--- config.mk ---
export PLATFORM = asap7
export DESIGN_NAME = hazard_ctrl
export DESIGN_NICKNAME = d
export VERILOG_FILES = /design/src/rtl/hazard_ctrl_pkg.sv /design/src/rtl/hazard_match.sv /design/src/rtl/hazard_ctrl.sv
export SDC_FILE = /design/constraint.sdc
export NUM_CORES = 1
export LEC_CHECK = 0
export ABC_AREA = 1
export CORE_ASPECT_RATIO = 2
export CORE_MARGIN = 1.2
export CORE_UTILIZATION = 25
export CORNER = TC
export DETAILED_ROUTE_END_ITERATION = 16
export DONT_BUFFER_PORTS = 1
export PLACE_DENSITY = 0.39
export SETUP_SLACK_MARGIN = 10.0
export SLEW_MARGIN = 20
export SYNTH_ARGS = -nofsm -noshare
export SYNTH_HDL_FRONTEND = slang
export SYNTH_SLANG_ARGS = --single-unit
--- constraint.sdc ---
# times in ps, capacitances in fF
create_clock -name clk -period 430 [get_ports clk]
set_input_delay 86 -clock clk [delete_from_list [all_inputs] [get_ports clk]]
set_output_delay 86 -clock clk [all_outputs]
set_load 2 [all_outputs]
--- src/rtl/hazard_ctrl_pkg.sv ---
// hazard_ctrl_pkg: shared types, encodings and source-match helper for the hazard controller
package hazard_ctrl_pkg;
  localparam int REG_W = 5;
  typedef enum logic [1:0] {RUN, DRAIN, HALT} state_t;
  localparam logic [1:0] FWD_RF  = 2'b00;
  localparam logic [1:0] FWD_MEM = 2'b10;
  localparam logic [1:0] FWD_WB  = 2'b01;
  // x0 is hardwired zero, so a producer targeting it never satisfies a consumer
  function automatic logic src_match(logic [REG_W-1:0] src, logic [REG_W-1:0] dst, logic we);
    return we && dst != '0 && src == dst;
  endfunction
endpackage

--- src/rtl/hazard_match.sv ---
// hazard_match: operand forwarding selects, WB->ID bypass and load-use detection
//   inputs : ID/EX source indices, ID use flags, EX/MEM/WB destinations and write-enables, EX is-load
//   outputs: fwd_a/fwd_b (EX operand select), fwd_c/fwd_d (ID/EX capture of WB data), load_use
module hazard_match import hazard_ctrl_pkg::*; (
  input  logic [REG_W-1:0] id_rs1,
  input  logic [REG_W-1:0] id_rs2,
  input  logic             id_use1,
  input  logic             id_use2,
  input  logic [REG_W-1:0] ex_rs1,
  input  logic [REG_W-1:0] ex_rs2,
  input  logic [REG_W-1:0] ex_rd,
  input  logic             ex_we,
  input  logic             ex_load,
  input  logic [REG_W-1:0] mem_rd,
  input  logic             mem_we,
  input  logic [REG_W-1:0] wb_rd,
  input  logic             wb_we,
  output logic [1:0]       fwd_a,
  output logic [1:0]       fwd_b,
  output logic             fwd_c,
  output logic             fwd_d,
  output logic             load_use
);
  always_comb begin
    fwd_a = src_match(ex_rs1, mem_rd, mem_we) ? FWD_MEM : src_match(ex_rs1, wb_rd, wb_we) ? FWD_WB : FWD_RF;
    fwd_b = src_match(ex_rs2, mem_rd, mem_we) ? FWD_MEM : src_match(ex_rs2, wb_rd, wb_we) ? FWD_WB : FWD_RF;
    fwd_c = src_match(id_rs1, wb_rd, wb_we);
    fwd_d = src_match(id_rs2, wb_rd, wb_we);
    load_use = ex_load && ((id_use1 && src_match(id_rs1, ex_rd, ex_we)) || (id_use2 && src_match(id_rs2, ex_rd, ex_we)));
  end
endmodule

--- src/rtl/hazard_ctrl.sv ---
// hazard_ctrl: pipeline stall/flush/forward control with hlt drain-and-freeze FSM
//   inputs : ID/EX/MEM/WB register indices and enables, id_hlt, ex_redirect
//   outputs: pc_hold, ifid_hold, ifid_flush, bubble, forwardA..D, halted, stall_count
module hazard_ctrl import hazard_ctrl_pkg::*; #(
  parameter int DRAIN_CYCLES = 3,
  parameter int CNT_W = 16
) (
  input  logic             clk,
  input  logic             rst_n,
  input  logic [REG_W-1:0] id_read_reg1,
  input  logic [REG_W-1:0] id_read_reg2,
  input  logic             id_uses_rs1,
  input  logic             id_uses_rs2,
  input  logic             id_hlt,
  input  logic [REG_W-1:0] ex_read_reg1,
  input  logic [REG_W-1:0] ex_read_reg2,
  input  logic [REG_W-1:0] ex_write_reg,
  input  logic             ex_reg_write,
  input  logic             ex_mem_reg,
  input  logic             ex_redirect,
  input  logic [REG_W-1:0] mem_write_reg,
  input  logic             mem_reg_write,
  input  logic [REG_W-1:0] wb_write_reg,
  input  logic             wb_reg_write,
  output logic             pc_hold,
  output logic             ifid_hold,
  output logic             ifid_flush,
  output logic             bubble,
  output logic [1:0]       forwardA,
  output logic [1:0]       forwardB,
  output logic             forwardC,
  output logic             forwardD,
  output logic             halted,
  output logic [CNT_W-1:0] stall_count
);
  localparam int DW = (DRAIN_CYCLES < 1) ? 1 : $clog2(DRAIN_CYCLES + 1);
  state_t state;
  logic [DW-1:0] cnt;
  logic [1:0] fwd_a, fwd_b;
  logic fwd_c, fwd_d, load_use, run;
  hazard_match u_match (
    .id_rs1(id_read_reg1), .id_rs2(id_read_reg2), .id_use1(id_uses_rs1), .id_use2(id_uses_rs2),
    .ex_rs1(ex_read_reg1), .ex_rs2(ex_read_reg2), .ex_rd(ex_write_reg), .ex_we(ex_reg_write),
    .ex_load(ex_mem_reg), .mem_rd(mem_write_reg), .mem_we(mem_reg_write),
    .wb_rd(wb_write_reg), .wb_we(wb_reg_write),
    .fwd_a(fwd_a), .fwd_b(fwd_b), .fwd_c(fwd_c), .fwd_d(fwd_d), .load_use(load_use)
  );
  // reset is applied combinationally too so the pipeline sees a flush+bubble while rst_n is low
  always_comb begin
    run = state == RUN;
    pc_hold = rst_n && (run ? load_use && !ex_redirect : 1'b1);
    ifid_hold = pc_hold;
    ifid_flush = !rst_n || (run && ex_redirect);
    bubble = !rst_n || !run || ex_redirect || load_use;
    forwardA = rst_n ? fwd_a : FWD_RF;
    forwardB = rst_n ? fwd_b : FWD_RF;
    forwardC = rst_n && fwd_c;
    forwardD = rst_n && fwd_d;
  end
  always_ff @(posedge clk or negedge rst_n) begin
    if (!rst_n) begin
      state <= RUN;
      cnt <= '0;
      halted <= 1'b0;
      stall_count <= '0;
    end else begin
      if (bubble && stall_count != '1) stall_count <= stall_count + 1'b1;
      case (state)
        RUN: if (id_hlt && !ex_redirect) begin
          state <= DRAIN;
          cnt <= DW'(DRAIN_CYCLES);
        end
        DRAIN: begin
          cnt <= (cnt == '0) ? '0 : cnt - 1'b1;
          if (cnt <= DW'(1)) begin
            state <= HALT;
            halted <= 1'b1;
          end
        end
        HALT: state <= HALT;
        default: state <= RUN;
      endcase
    end
  end
endmodule
-- Word-level counts from Yosys, hierarchy flattened
Index checks and enable logic that the tools add are counted.
- register bits: 21
- memory bits (read-only): 0
- output and inout bits: 27
- memories kept: 0
- memory bits (writable): 0
- input bits: 45
- latch bits: 0
- word-level logic and storage cells: 71
- multiplexer cells: 13
- order comparisons: 1
- eq/ne operators: 13
- add/sub/neg operators: 2
- reduce and logical (&&, ||, !) cells: 38
- shift operators: 0
- div/mod/pow operators: 0
- multipliers: 0
- bitwise operators: 0
- operator list (kind ; count):
    == test 5 bit ; 8
    logical AND 1 bit ; 21
    adder 16 x 1 -> 16 bit (second input constant) ; 1
    two-way mux 2 bit ; 8
    inequality test 16 bit (second input constant) ; 1
    nonzero test 5 bit ; 3
    case mux 2 bit (3 select lines) ; 1
    AND reduction 2 bit ; 3
    logical OR 1 bit ; 5
    logical NOT 2 bit ; 2
    case mux 2 bit (2 select lines) ; 1
    logical NOT 1 bit ; 3
    two-way mux 1 bit ; 3
    == test 2 x 1 -> 1 bit (second input constant) ; 1
    == test 2 bit (second input constant) ; 1
    <= comparator 2 x 1 -> 1 bit (second input constant) ; 1
    inequality test 2 x 1 -> 1 bit (second input constant) ; 1
    inequality test 2 bit (second input constant) ; 1
    nonzero test 2 bit ; 1
    subtractor 2 x 1 -> 2 bit (second input constant) ; 1

-- Logic depth before layout (Yosys ltp)
Gate-level depths: netlist of the first run.
- depth in word-level cells: 9
- depth in mapped cells: 12
- gate-level depth less buffers: 10

-- Modules after synthesis
Synthesis of the first run repeated with hierarchy kept, for this count alone.
- cells, all modules: 254
- area, all modules: 33.505 sq um
- modules (own cells, without submodules) (module ; area an instance (sq um) ; cells an instance ; sequential area each (sq um) ; times used):
    hazard_ctrl ; 21.170 ; 162 ; 7.961 ; 1
    hazard_match ; 12.335 ; 92 ; 0.000 ; 1

-- Worst setup path before layout of the first run
OpenSTA, ideal clock, no wires.
- kind: input to output
- start point: input ex_write_reg[2]
- end point: output pc_hold
- stages on the path: 7
- data arrival time: 236.1 ps
- path slack: 107.9 ps
- buffers on the path: 1
- data required time: 344.0 ps
- cell sequence: XOR2x2 -> NOR2x1 -> AND3x1 -> NOR2x1 -> OA21x2 -> NOR2x1 -> BUFx2
- cells in the longest elaborated chain, start to end: 9
- elaborated cells on any way between the ends: 13
- classes of those cells: 2 x eq/ne; 1 x mux; 10 x reduce/logical
- ends and longest elaborated chain (item ; RTL line ; RTL):
    start, declared ; hazard_ctrl.sv:17 ; input logic [REG_W-1:0] ex_write_reg,
    nonzero test 5 bit ; hazard_ctrl_pkg.sv:10 ; return we && dst != '0 && src == dst;
    logical AND 1 bit (2 in a row) ; hazard_ctrl_pkg.sv:10 ;
    logical AND 1 bit ; hazard_match.sv:29 ; load_use = ex_load && ((id_use1 && src_match(id_rs1, ex_rd, ex_we)) || (id_use2 && src_match(id_rs2, ex_rd, ex ...
    logical OR 1 bit (*) ; hazard_match.sv:29 ;
    logical AND 1 bit (*) ; hazard_match.sv:29 ;
    logical AND 1 bit (*) ; hazard_ctrl.sv:51 ; pc_hold = rst_n && (run ? load_use && !ex_redirect : 1'b1);
    two-way mux 1 bit (*) ; hazard_ctrl.sv:51 ;
    logical AND 1 bit (*) ; hazard_ctrl.sv:51 ;
    end, declared ; hazard_ctrl.sv:25 ; output logic pc_hold,
Mark *: on every way between the ends. The rest lies on a longest branch, timed or not.

-- Worst setup path in the final report of the first run
- start point: register state[0]
- end point: output bubble
- cells in the longest elaborated chain, start to end: 5
- ends and longest elaborated chain (item ; RTL line ; RTL):
    start, declared ; hazard_ctrl.sv:37 ; state_t state;
    start signal, assigned ; hazard_ctrl.sv:62 ; state <= RUN;
    start signal, assigned ; hazard_ctrl.sv:70 ; state <= DRAIN;
    start signal, assigned ; hazard_ctrl.sv:76 ; state <= HALT;
    logical NOT 2 bit ; hazard_ctrl.sv:50 ; run = state == RUN;
    logical NOT 1 bit ; hazard_ctrl.sv:54 ; bubble = !rst_n || !run || ex_redirect || load_use;
    logical OR 1 bit (3 in a row) ; hazard_ctrl.sv:54 ;
    end, declared ; hazard_ctrl.sv:28 ; output logic bubble,
Every way passes these cells.

==> results of run 1 <==
[synth_stat cells (all sizes together)]
library cell	instances
AO21	5
OA21	5
AO32	2
NAND2	14
OR5	1
XOR2	26
NAND3	4
AND3	7
XNOR2	18
AND2	6
INV	49
OR3	4
AND4	1
DFFASRHQN	21
BUF	6
AND5	4
OA31	1
OAI21	28
NOR3	6
AOI21	8
TIEHI	1
NOR2	33
[worst register-to-register path, stage delays in order (launching register included)]
cell and delay [ps]:
DFFASRHQNx1_ASAP7_75t_R 80, NOR2x2_ASAP7_75t_R 31, NAND3x2_ASAP7_75t_R 27, NOR2x2_ASAP7_75t_R 21, NAND3x1_ASAP7_75t_R 27, NOR2x2_ASAP7_75t_R 24
NAND2x1_ASAP7_75t_R 22, NAND2x2_ASAP7_75t_R 31, XOR2x2_ASAP7_75t_R 44
[worst paths after layout]
| path | start | to | slack (ps) |
|---|---|---|---|
| worst min-delay path | rst_n | stall_count[6]$_DFFE_PN0P_ | 5 |
| max in group asynchronous | rst_n | stall_count[8]$_DFFE_PN0P_ | 410 |
| min in group clk | id_hlt | cnt[1]$_DFFE_PN0P_ | 37 |
| worst min register to register | stall_count[15]$_DFFE_PN0P_ | stall_count[15]$_DFFE_PN0P_ | 55 |
| worst max-delay path | state[0]$_DFFE_PN0P_ | bubble | 97 |
| worst max register to register | stall_count[0]$_DFFE_PN0P_ | stall_count[0]$_DFFE_PN0P_ | 110 |
[cell families after synthesis]
family / after synthesis / share of synthesized area
compound gates: 49 / 0.174
other cells: 1 / 0.00136
buf+inv: 55 / 0.100
simple gates: 80 / 0.258
flops: 21 / 0.247
xor+xnor: 44 / 0.220
[registers in the layout, indices dropped and copies added (netlist names)]
| signal | flops |
|---|---|
| stall_count | 16 |
| halted | 1 |
| state | 2 |
| cnt | 2 |
[per-stage QoR]
step                      instances  hold WS, ps  setup WS, ps  total power, µW
after CTS                       385         4.11          92.7              245
after global routing            385         2.67          85.4              252
final                           385         5.49          97.1              241
after floorplan                 270         53.7           108              203
after global placement          381         55.8           111              211
after detailed placement        381         56.0           109              211
[final cells by class]
type                    count  area (µm²)
fillers                   609        88.3
multi-input cells         173        21.0
flip-flops and latches     21        7.96
well taps                 116        3.38
inverters                  49        2.32
tie cells                  21       0.919
clock buffers               4       0.379
repair buffers              1      0.0875
[power by group]
| group | total [µW] | switching, µW | internal [µW] |
|---|---|---|---|
| Clock | 33.7 | 18.7 | 15.0 |
| Sequential | 86.0 | 16.6 | 69.3 |
| Combinational | 121 | 65.4 | 55.4 |
[metal layers]
metal	track usage	up-vias	wire (µm)
M4	0.0337	33	102
M7	0	-	0
M2	0.0640	1072	189
M1	-	799	-
M3	0.111	115	407
M6	0	0	0
M5	0.0226	0	42
==> metrics.yaml, run 1 <==
final-setup-viol-count: 0
count_of_clock_tree_sinks: 21
worst-path-stages: 4
via_count: 2019
cts_resized: 0
core_region_area_um2: 124
final_period_minus_worst_setup_slack_ps: 333
worstSetupEndpointType: "output pin"
number_of_distinct_standard_cells_referenced_by_the_synthesized_netlist: 32
post-cts-setup-buffers: 0
final_design_area_no_fill_um2: 36.1
detailedRoute.firstPassIterationCount: 3
synthDominantAreaCellType: "DFFASRHQNx1_ASAP7_75t_R"
ir_worst_vdd_mv: 1.23
ant_nets: 0
cp_slowest_stage_delay_ps: 68
largest_net_degree_at_the_start_of_global_routing: 28
layout_cell_share_with_drive_strength_beyond_1: 0.260
die_height_um: 18.5
criticalPathCategory: "flop to output pin"
grt.total_usage: 0.0476
cts_hold_buffers: 0
port-buffer-count: 0
timing.slew.headroom: 0.525
ys_ff_latch: 21
synthesis.area_um2: 32.2
hold_path_class: "primary input to asynchronous set/reset pin"
slew_viol_final: 0
path_delay_family: "simple AND/OR/NAND/NOR gates"
most_frequent_standard_cell_in_the_layout_excluding_fill_and_tap_cells: "INVx1_ASAP7_75t_R"
die_w_um: 10.4
initial_core_util: 0.259
rsz0062_at_grt: "no"
drt_drc_violations_left: 0
netlist_top_cells_area: "DFFASRHQNx1_ASAP7_75t_R (25%), XOR2x2_ASAP7_75t_R (11%), OAI21x1_ASAP7_75t_R (10%)"
clockBufferDepth: 2
wl_um: 741
cts_tree: "built"
netlist_instances: 250
clock.fmax_ghz: 3.00
synth.top_cell.area_share: 0.247
routed_wire_per_std_cell_um: 1.92
via_count_of_the_first_global_routing_pass: 2032
hpwlAfterDp_um: 645
most-common-layout-cells: "INVx1_ASAP7_75t_R (43), NOR2x1_ASAP7_75t_R (29), OAI21x1_ASAP7_75t_R (28), XOR2x2_ASAP7_75t_R (23)"
cts-root-buf: "BUFx4_ASAP7_75t_R"
global_route.overflow_total: 0
first_iter_violations: 18
clk_latency_ps: 53
clock_slew_seen_by_the_registers_of_the_worst_setup_and_hold_paths_ps: 24
cp_cell_sequence: "AND2x2, AND3x1, OAI21x1, BUFx3"
global_route_wire_length_before_repair_mm: 1.11
floorplan.rows: 58
number_of_clock_buffers_inserted_by_tritoncts: 3
timing.critical_path.buf_inv: 1
yosysSeqAreaShare: 0.247
area.growth.synth_to_final_pct: 11.9
yosys_warnings: 1
final_core_util: 0.290
setup-tns-final_ps: 0
final_nets: 315
critical_path.max_fanout: 7
routabilityCongestion: 0.531
max_cap_violations: 0
critPathSlowestCell: "DFFASRHQNx1_ASAP7_75t_R"
final_hold_viol_count: 0
final_worst_path_cycle_share: 0.774
arrival_ps: 247
run_status: "finished, final reports clean"
dpl_cell_area_um2: 35.7
clock-skew-final_ps: 2.80
worst_ep_required_time_ps: 344
die_area_um2: 192
floorplan.io_pins: 72
post_synth.cell_area_avg_um2: 0.129
p_leak_uw: 0.0231
worstRegToRegCells: 8
drt-vias-per-instance: 5.24
insertedDiodeCount: 0
timing_worst_slew_pin_value_ps: 152
critical_path.startpoint_type: "flop"
cts_htree_levels: 1
power_density_nw_per_um2: 6670
Note: power is estimated with default switching activity, not from simulation.
==> run 2, diff against run 1 <==
==> constraint.sdc (replaced) <==
# times in ps, capacitances in fF
create_clock -name clk -period 320 [get_ports clk]
set_input_delay 64 -clock clk [delete_from_list [all_inputs] [get_ports clk]]
set_output_delay 64 -clock clk [all_outputs]
set_load 2 [all_outputs]
==> run 2 against run 1 <==
  * Flip-flop and latch count did not move
  * Core utilization rose by 0.83 points
  * Clock skew rose by 0.29 ps
  * Clock power rose by 37%
  * Highest routed layer unchanged
  * Non-clock buffer count rose by 10
  * Worst setup slack got worse by 72 ps
==> metrics.yaml, run 2 (synthesized netlist as in run 1, its figures left out) <==
run_status: "finished, final reports clean"
floorplan.io_pins: 72
wl_um: 798
detailedRoute.firstPassIterationCount: 2
die_height_um: 18.5
via_count_of_the_first_global_routing_pass: 2183
clockBufferDepth: 2
clock_slew_seen_by_the_registers_of_the_worst_setup_and_hold_paths_ps: 24
ant_nets: 0
routed-wl-m3_um: 451
hpwlAfterDp_um: 674
largest_reg_flops: 16
most_frequent_standard_cell_in_the_layout_excluding_fill_and_tap_cells: "INVx1_ASAP7_75t_R"
first_iter_violations: 12
global_route.overflow_total: 0
max_cap_violations: 0
p_clk_frac: 0.138
routed-wl-m4_um: 86
slew_viol_final: 0
final-setup-viol-count: 0
cts_htree_levels: 1
layout_cell_share_with_drive_strength_beyond_1: 0.287
core_region_area_um2: 124
power_density_nw_per_um2: 9040
drt_drc_violations_left: 0
floorplan.rows: 58
sw_frac_of_total: 0.416
hp-start: "id_hlt"
post_layout_total_power_uw: 335
clock-skew-final_ps: 3.09
die_area_um2: 192
p_leak_uw: 0.0252
top_layer: "M5"
worstReg2RegStart: "stall_count[1]$_DFFE_PN0P_"
timing_worst_slew_pin_value_ps: 98.4
final_worst_path_cycle_share: 0.922
criticalPathCategory: "flop to output pin"
p_int_uw: 196
hold_slack_final_ps: 14.7
final_hold_viol_count: 0
port-buffer-count: 0
seq_power_share: 0.336
final_period_minus_worst_setup_slack_ps: 295
count_of_clock_tree_sinks: 21
top_flop_regs: "stall_count x16, cnt x2, state x2"
clock.fmax_ghz: 3.39
seq_cell_area_um2: 7.96
clk_latency_ps: 54
regMostFlops: "stall_count"
worst_ep_required_time_ps: 256
initial_core_util: 0.259
r2r_slack_ps: 29
worstSetupEndpointType: "output pin"
hold_path_class: "primary input to flop"
worst_r2r_endpoint: "stall_count[5]$_DFFE_PN0P_"
multi_input_comb_area_um2: 21.0
routabilityCongestion: 0.560
grt.total_usage: 0.0513
fillerInstances: 611
setup-tns-final_ps: 0
final_nets: 325
rsz0062_at_grt: "no"
largest_net_degree_at_the_start_of_global_routing: 22
arrival_ps: 231
via_count: 2104
ir_worst_vdd_mv: 2.02
critical_path.startpoint_type: "flop"
wire_length_on_m2_um: 210
die_w_um: 10.4
setup.worst_path.start: "state[0]$_DFFE_PN0P_"
timing.slew.headroom: 0.693
cts_tree: "built"
critical_path.max_fanout: 6
number_of_clock_buffers_inserted_by_tritoncts: 3
cts-root-buf: "BUFx4_ASAP7_75t_R"
most-common-layout-cells: "INVx1_ASAP7_75t_R (43), NOR2x1_ASAP7_75t_R (29), OAI21x1_ASAP7_75t_R (28), XOR2x2_ASAP7_75t_R (23)"
cts_resized: 0
drt-vias-per-instance: 5.33
total_switching_power_uw: 140
pwr-share-comb: 0.526
worstRegToRegCells: 9
routed_wire_per_std_cell_um: 2.02
area.growth.synth_to_final_pct: 15.1
global_route_wire_length_before_repair_mm: 1.19
insertedDiodeCount: 0
setup.worst_path.end: "bubble"
-- run 2: changes by cell type in the layout (fill, tap and decap cells not counted), sizes merged --
cell	delta
BUF	+10
-- run 2: how the worst min path moves through the flow --
stage / endpoint / slack [ps] / cells past startpoint
2_1_floorplan: cnt[0]$_DFFE_PN0P_ / 43 / 0
3_5_place_dp: stall_count[6]$_DFFE_PN0P_ / 43 / 0
3_3_place_gp: stall_count[6]$_DFFE_PN0P_ / 43 / 0
4_1_cts: cnt[1]$_DFFE_PN0P_ / 14 / 1
6_report: cnt[1]$_DFFE_PN0P_ / 15 / 1
5_1_grt: cnt[1]$_DFFE_PN0P_ / 12 / 1
-- run 2: worst max-delay path, stage by stage (launching register included) --
cell and delay (ps):
DFFASRHQNx1_ASAP7_75t_R 62, AND2x2_ASAP7_75t_R 33, AND3x1_ASAP7_75t_R 34, OAI21x1_ASAP7_75t_R 21
BUFx3_ASAP7_75t_R 27
-- run 2: layout make-up --
class / count / area share
Clock buffer: 4 / 0.0102
Inverter: 49 / 0.0625
Multi-Input combinational cell: 173 / 0.566
Sequential cell: 21 / 0.215
Tap cell: 116 / 0.0912
Tie cell: 21 / 0.0248
Timing Repair Buffer: 11 / 0.0303
-- run 2: routing by layer --
layer | global-route usage | vias up
M1 | - | 817
M2 | 0.0706 | 1151
M3 | 0.123 | 109
M4 | 0.0285 | 27
M5 | 0.0258 | 0
M6 | 0 | 0
M7 | 0 | -
-- run 2: repair_timing --
item	4_1_cts	5_1_grt
setup endpoints to repair	1	7
hold buffers	1	0
endpoints found under the hold margin	21	0
cloned	0	0
pin swaps	0	1
setup buffers	1	2
-- run 2: power by group through the flow --
| stage | registers [µW] | clock network, µW | logic, µW |
|---|---|---|---|
| finish | 113 | 46.2 | 176 |
| global route | 114 | 50.8 | 187 |
| CTS | 113 | 48.0 | 178 |
| detailed placement | 115 | 0 | 174 |
| global placement | 115 | 0 | 174 |
| floorplan | 115 | 0 | 158 |
-- run 2: per-stage QoR --
stage                util  area, µm²  setup slack (ps)  std cells
floorplan               -       33.1              37.9        270
global placement    0.292       36.3              25.0        387
detailed placement  0.292       36.3              22.6        387
CTS                 0.297       36.9              14.6        393
global route        0.298       37.1              12.2        395
finish              0.298       37.1              25.0        395
==> run 3, diff against run 2 <==
--- a/config.mk
+++ b/config.mk
@@ -12,7 +12,7 @@
 export CORNER = TC
 export DETAILED_ROUTE_END_ITERATION = 16
 export DONT_BUFFER_PORTS = 1
-export PLACE_DENSITY = 0.39
+export PLACE_DENSITY = 0.38
 export SETUP_SLACK_MARGIN = 10.0
 export SLEW_MARGIN = 20
 export SYNTH_ARGS = -nofsm -noshare
==> run 3 against run 2 <==
  * Count of clock-buffer cells in the layout is the same
  * Global-route usage is 0.10 points higher
  * Via count down 2.4%
  * Sequential power about the same
  * Critical endpoint unchanged
  * Largest power group unchanged
==> metrics.yaml, run 3 (synthesized netlist as in run 1, its figures left out) <==
run_status: "finished, final reports clean"
timing.critical_path.buf_inv: 1
global_route_wire_length_before_repair_mm: 1.20
hold_path_class: "primary input to flop"
cts_htree_levels: 1
r2r_slack_ps: 28
hpwlAfterDp_um: 713
criticalPathCategory: "flop to output pin"
regMostFlops: "stall_count"
final_hold_viol_count: 0
path_delay_family: "simple AND/OR/NAND/NOR gates"
routabilityCongestion: 0.564
worstHoldEndpoint: "cnt[1]$_DFFE_PN0P_"
cts-root-buf: "BUFx4_ASAP7_75t_R"
floorplan.rows: 58
clock_slew_seen_by_the_registers_of_the_worst_setup_and_hold_paths_ps: 24
count_of_clock_tree_sinks: 21
ir_worst_vdd_mv: 1.94
instance_count_after_placement_with_tap_cells_included: 388
floorplan.io_pins: 72
die_area_um2: 192
final_worst_path_cycle_share: 0.930
area.growth.synth_to_final_pct: 15.2
top_flop_regs: "stall_count x16, cnt x2, state x2"
wl_um: 811
worst_ep_required_time_ps: 256
hold_path_depth: 1
routed_wire_per_std_cell_um: 2.05
die_w_um: 10.4
drt-vias-per-instance: 5.20
port-buffer-count: 0
global_route.overflow_total: 0
core_region_area_um2: 124
most-common-layout-cells: "INVx1_ASAP7_75t_R (43), NOR2x1_ASAP7_75t_R (29), OAI21x1_ASAP7_75t_R (28), XOR2x2_ASAP7_75t_R (23)"
cp_slowest_stage_delay_ps: 61
critical_path.startpoint_type: "flop"
pre_cts_ws_ps: 23.3
grt.total_usage: 0.0523
arrival_ps: 234
timing.slew.headroom: 0.666
worstRegToRegCells: 9
setup-tns-final_ps: 0
clock.fmax_ghz: 3.36
detailedRoute.firstPassIterationCount: 3
insertedDiodeCount: 0
via_count_of_the_first_global_routing_pass: 2159
critPathSlowestCell: "DFFASRHQNx1_ASAP7_75t_R"
layout_cell_share_with_drive_strength_beyond_1: 0.287
final_nets: 325
final_period_minus_worst_setup_slack_ps: 298
ant_nets: 0
die_height_um: 18.5
number_of_clock_buffers_inserted_by_tritoncts: 3
most_frequent_standard_cell_in_the_layout_excluding_fill_and_tap_cells: "INVx1_ASAP7_75t_R"
max_cap_violations: 0
clockBufferDepth: 2
rsz0062_at_grt: "no"
final-instance-count-excl-fill: 395
slew_viol_final: 0
worstReg2RegStart: "stall_count[1]$_DFFE_PN0P_"
timing.final.ws_setup_ps: 22.4
hp-start: "id_hlt"
clock-skew-final_ps: 2.74
cp_cell_sequence: "AND2x2, AND3x1, OAI21x1, BUFx6f"
fillerInstances: 632
initial_core_util: 0.259
via_count: 2053
worstSetupEndpointType: "output pin"
final-setup-viol-count: 0
critical_path.max_fanout: 7
p_leak_uw: 0.0254
largest_net_degree_at_the_start_of_global_routing: 22
power_density_nw_per_um2: 9030
first_iter_violations: 33
cts_tree: "built"
drt_drc_violations_left: 0
timing_worst_slew_pin_value_ps: 107
clk_latency_ps: 53
worst_r2r_endpoint: "stall_count[6]$_DFFE_PN0P_"
largest_reg_flops: 16
==> run 3: cell types whose count changed in the layout (fill, tap and decap cells not counted) <==
cell,delta
BUFx6f_ASAP7_75t_R,+1
BUFx3_ASAP7_75t_R,-1
==> run 3: final cells by class <==
type / count / area [µm²] / share of cell area
inverter: 49 / 2.32 / 0.0624
sequential: 21 / 7.96 / 0.214
clock buffer: 4 / 0.379 / 0.0102
tie: 21 / 0.919 / 0.0247
tap: 116 / 3.38 / 0.0911
multi-input combinational: 173 / 21.0 / 0.566
timing repair buffer: 11 / 1.18 / 0.0318
==> run 3: worst max path at each step <==
stage | from | end | slack (ps) | depth (start not counted)
after floorplan | stall_count[0]$_DFFE_PN0P_ | stall_count[14]$_DFFE_PN0P_ | 38 | 9
after global placement | stall_count[1]$_DFFE_PN0P_ | stall_count[4]$_DFFE_PN0P_ | 25 | 7
after detailed placement | stall_count[1]$_DFFE_PN0P_ | stall_count[6]$_DFFE_PN0P_ | 23 | 9
after CTS | state[0]$_DFFE_PN0P_ | bubble | 13 | 4
after global routing | state[0]$_DFFE_PN0P_ | bubble | 11 | 4
final | state[0]$_DFFE_PN0P_ | bubble | 22 | 4
==> run 3: what timing repair did <==
action                                  4_1_cts  5_1_grt
hold buffers                                  1        0
gates resized for setup                       0        2
setup buffers                                 1        1
cloned                                        0        0
pin swaps                                     0        1
hold endpoints to repair                     21        0
endpoints found under the setup margin        1        6
==> run 3: report_power, final <==
group	switching (µW)	internal, µW	total (µW)
Sequential	19.6	93.1	113
Combinational	94.8	83.0	178
Clock	24.9	20.1	45.0
==> run 3: routing by layer <==
layer | up-vias | GRT usage | routed length [µm] | share of wire
M5 | 0 | 0.0275 | 57 | 0.070
M1 | 817 | - | - | -
M7 | - | 0 | 0 | 0
M4 | 35 | 0.0262 | 82 | 0.10
M6 | 0 | 0 | 0 | 0
M2 | 1083 | 0.0644 | 188 | 0.23
M3 | 118 | 0.133 | 482 | 0.59
==> run 3: through the flow <==
stage          power [µW]  utilization  cell area [µm²]  hold slack, ps
6_report              336        0.299             37.1            15.0
5_1_grt               352        0.299             37.1            12.3
4_1_cts               342        0.297             36.9            13.6
3_5_place_dp          292        0.293             36.4            43.5
3_3_place_gp          292        0.293             36.4            43.6
2_1_floorplan         273            -             33.1            42.8
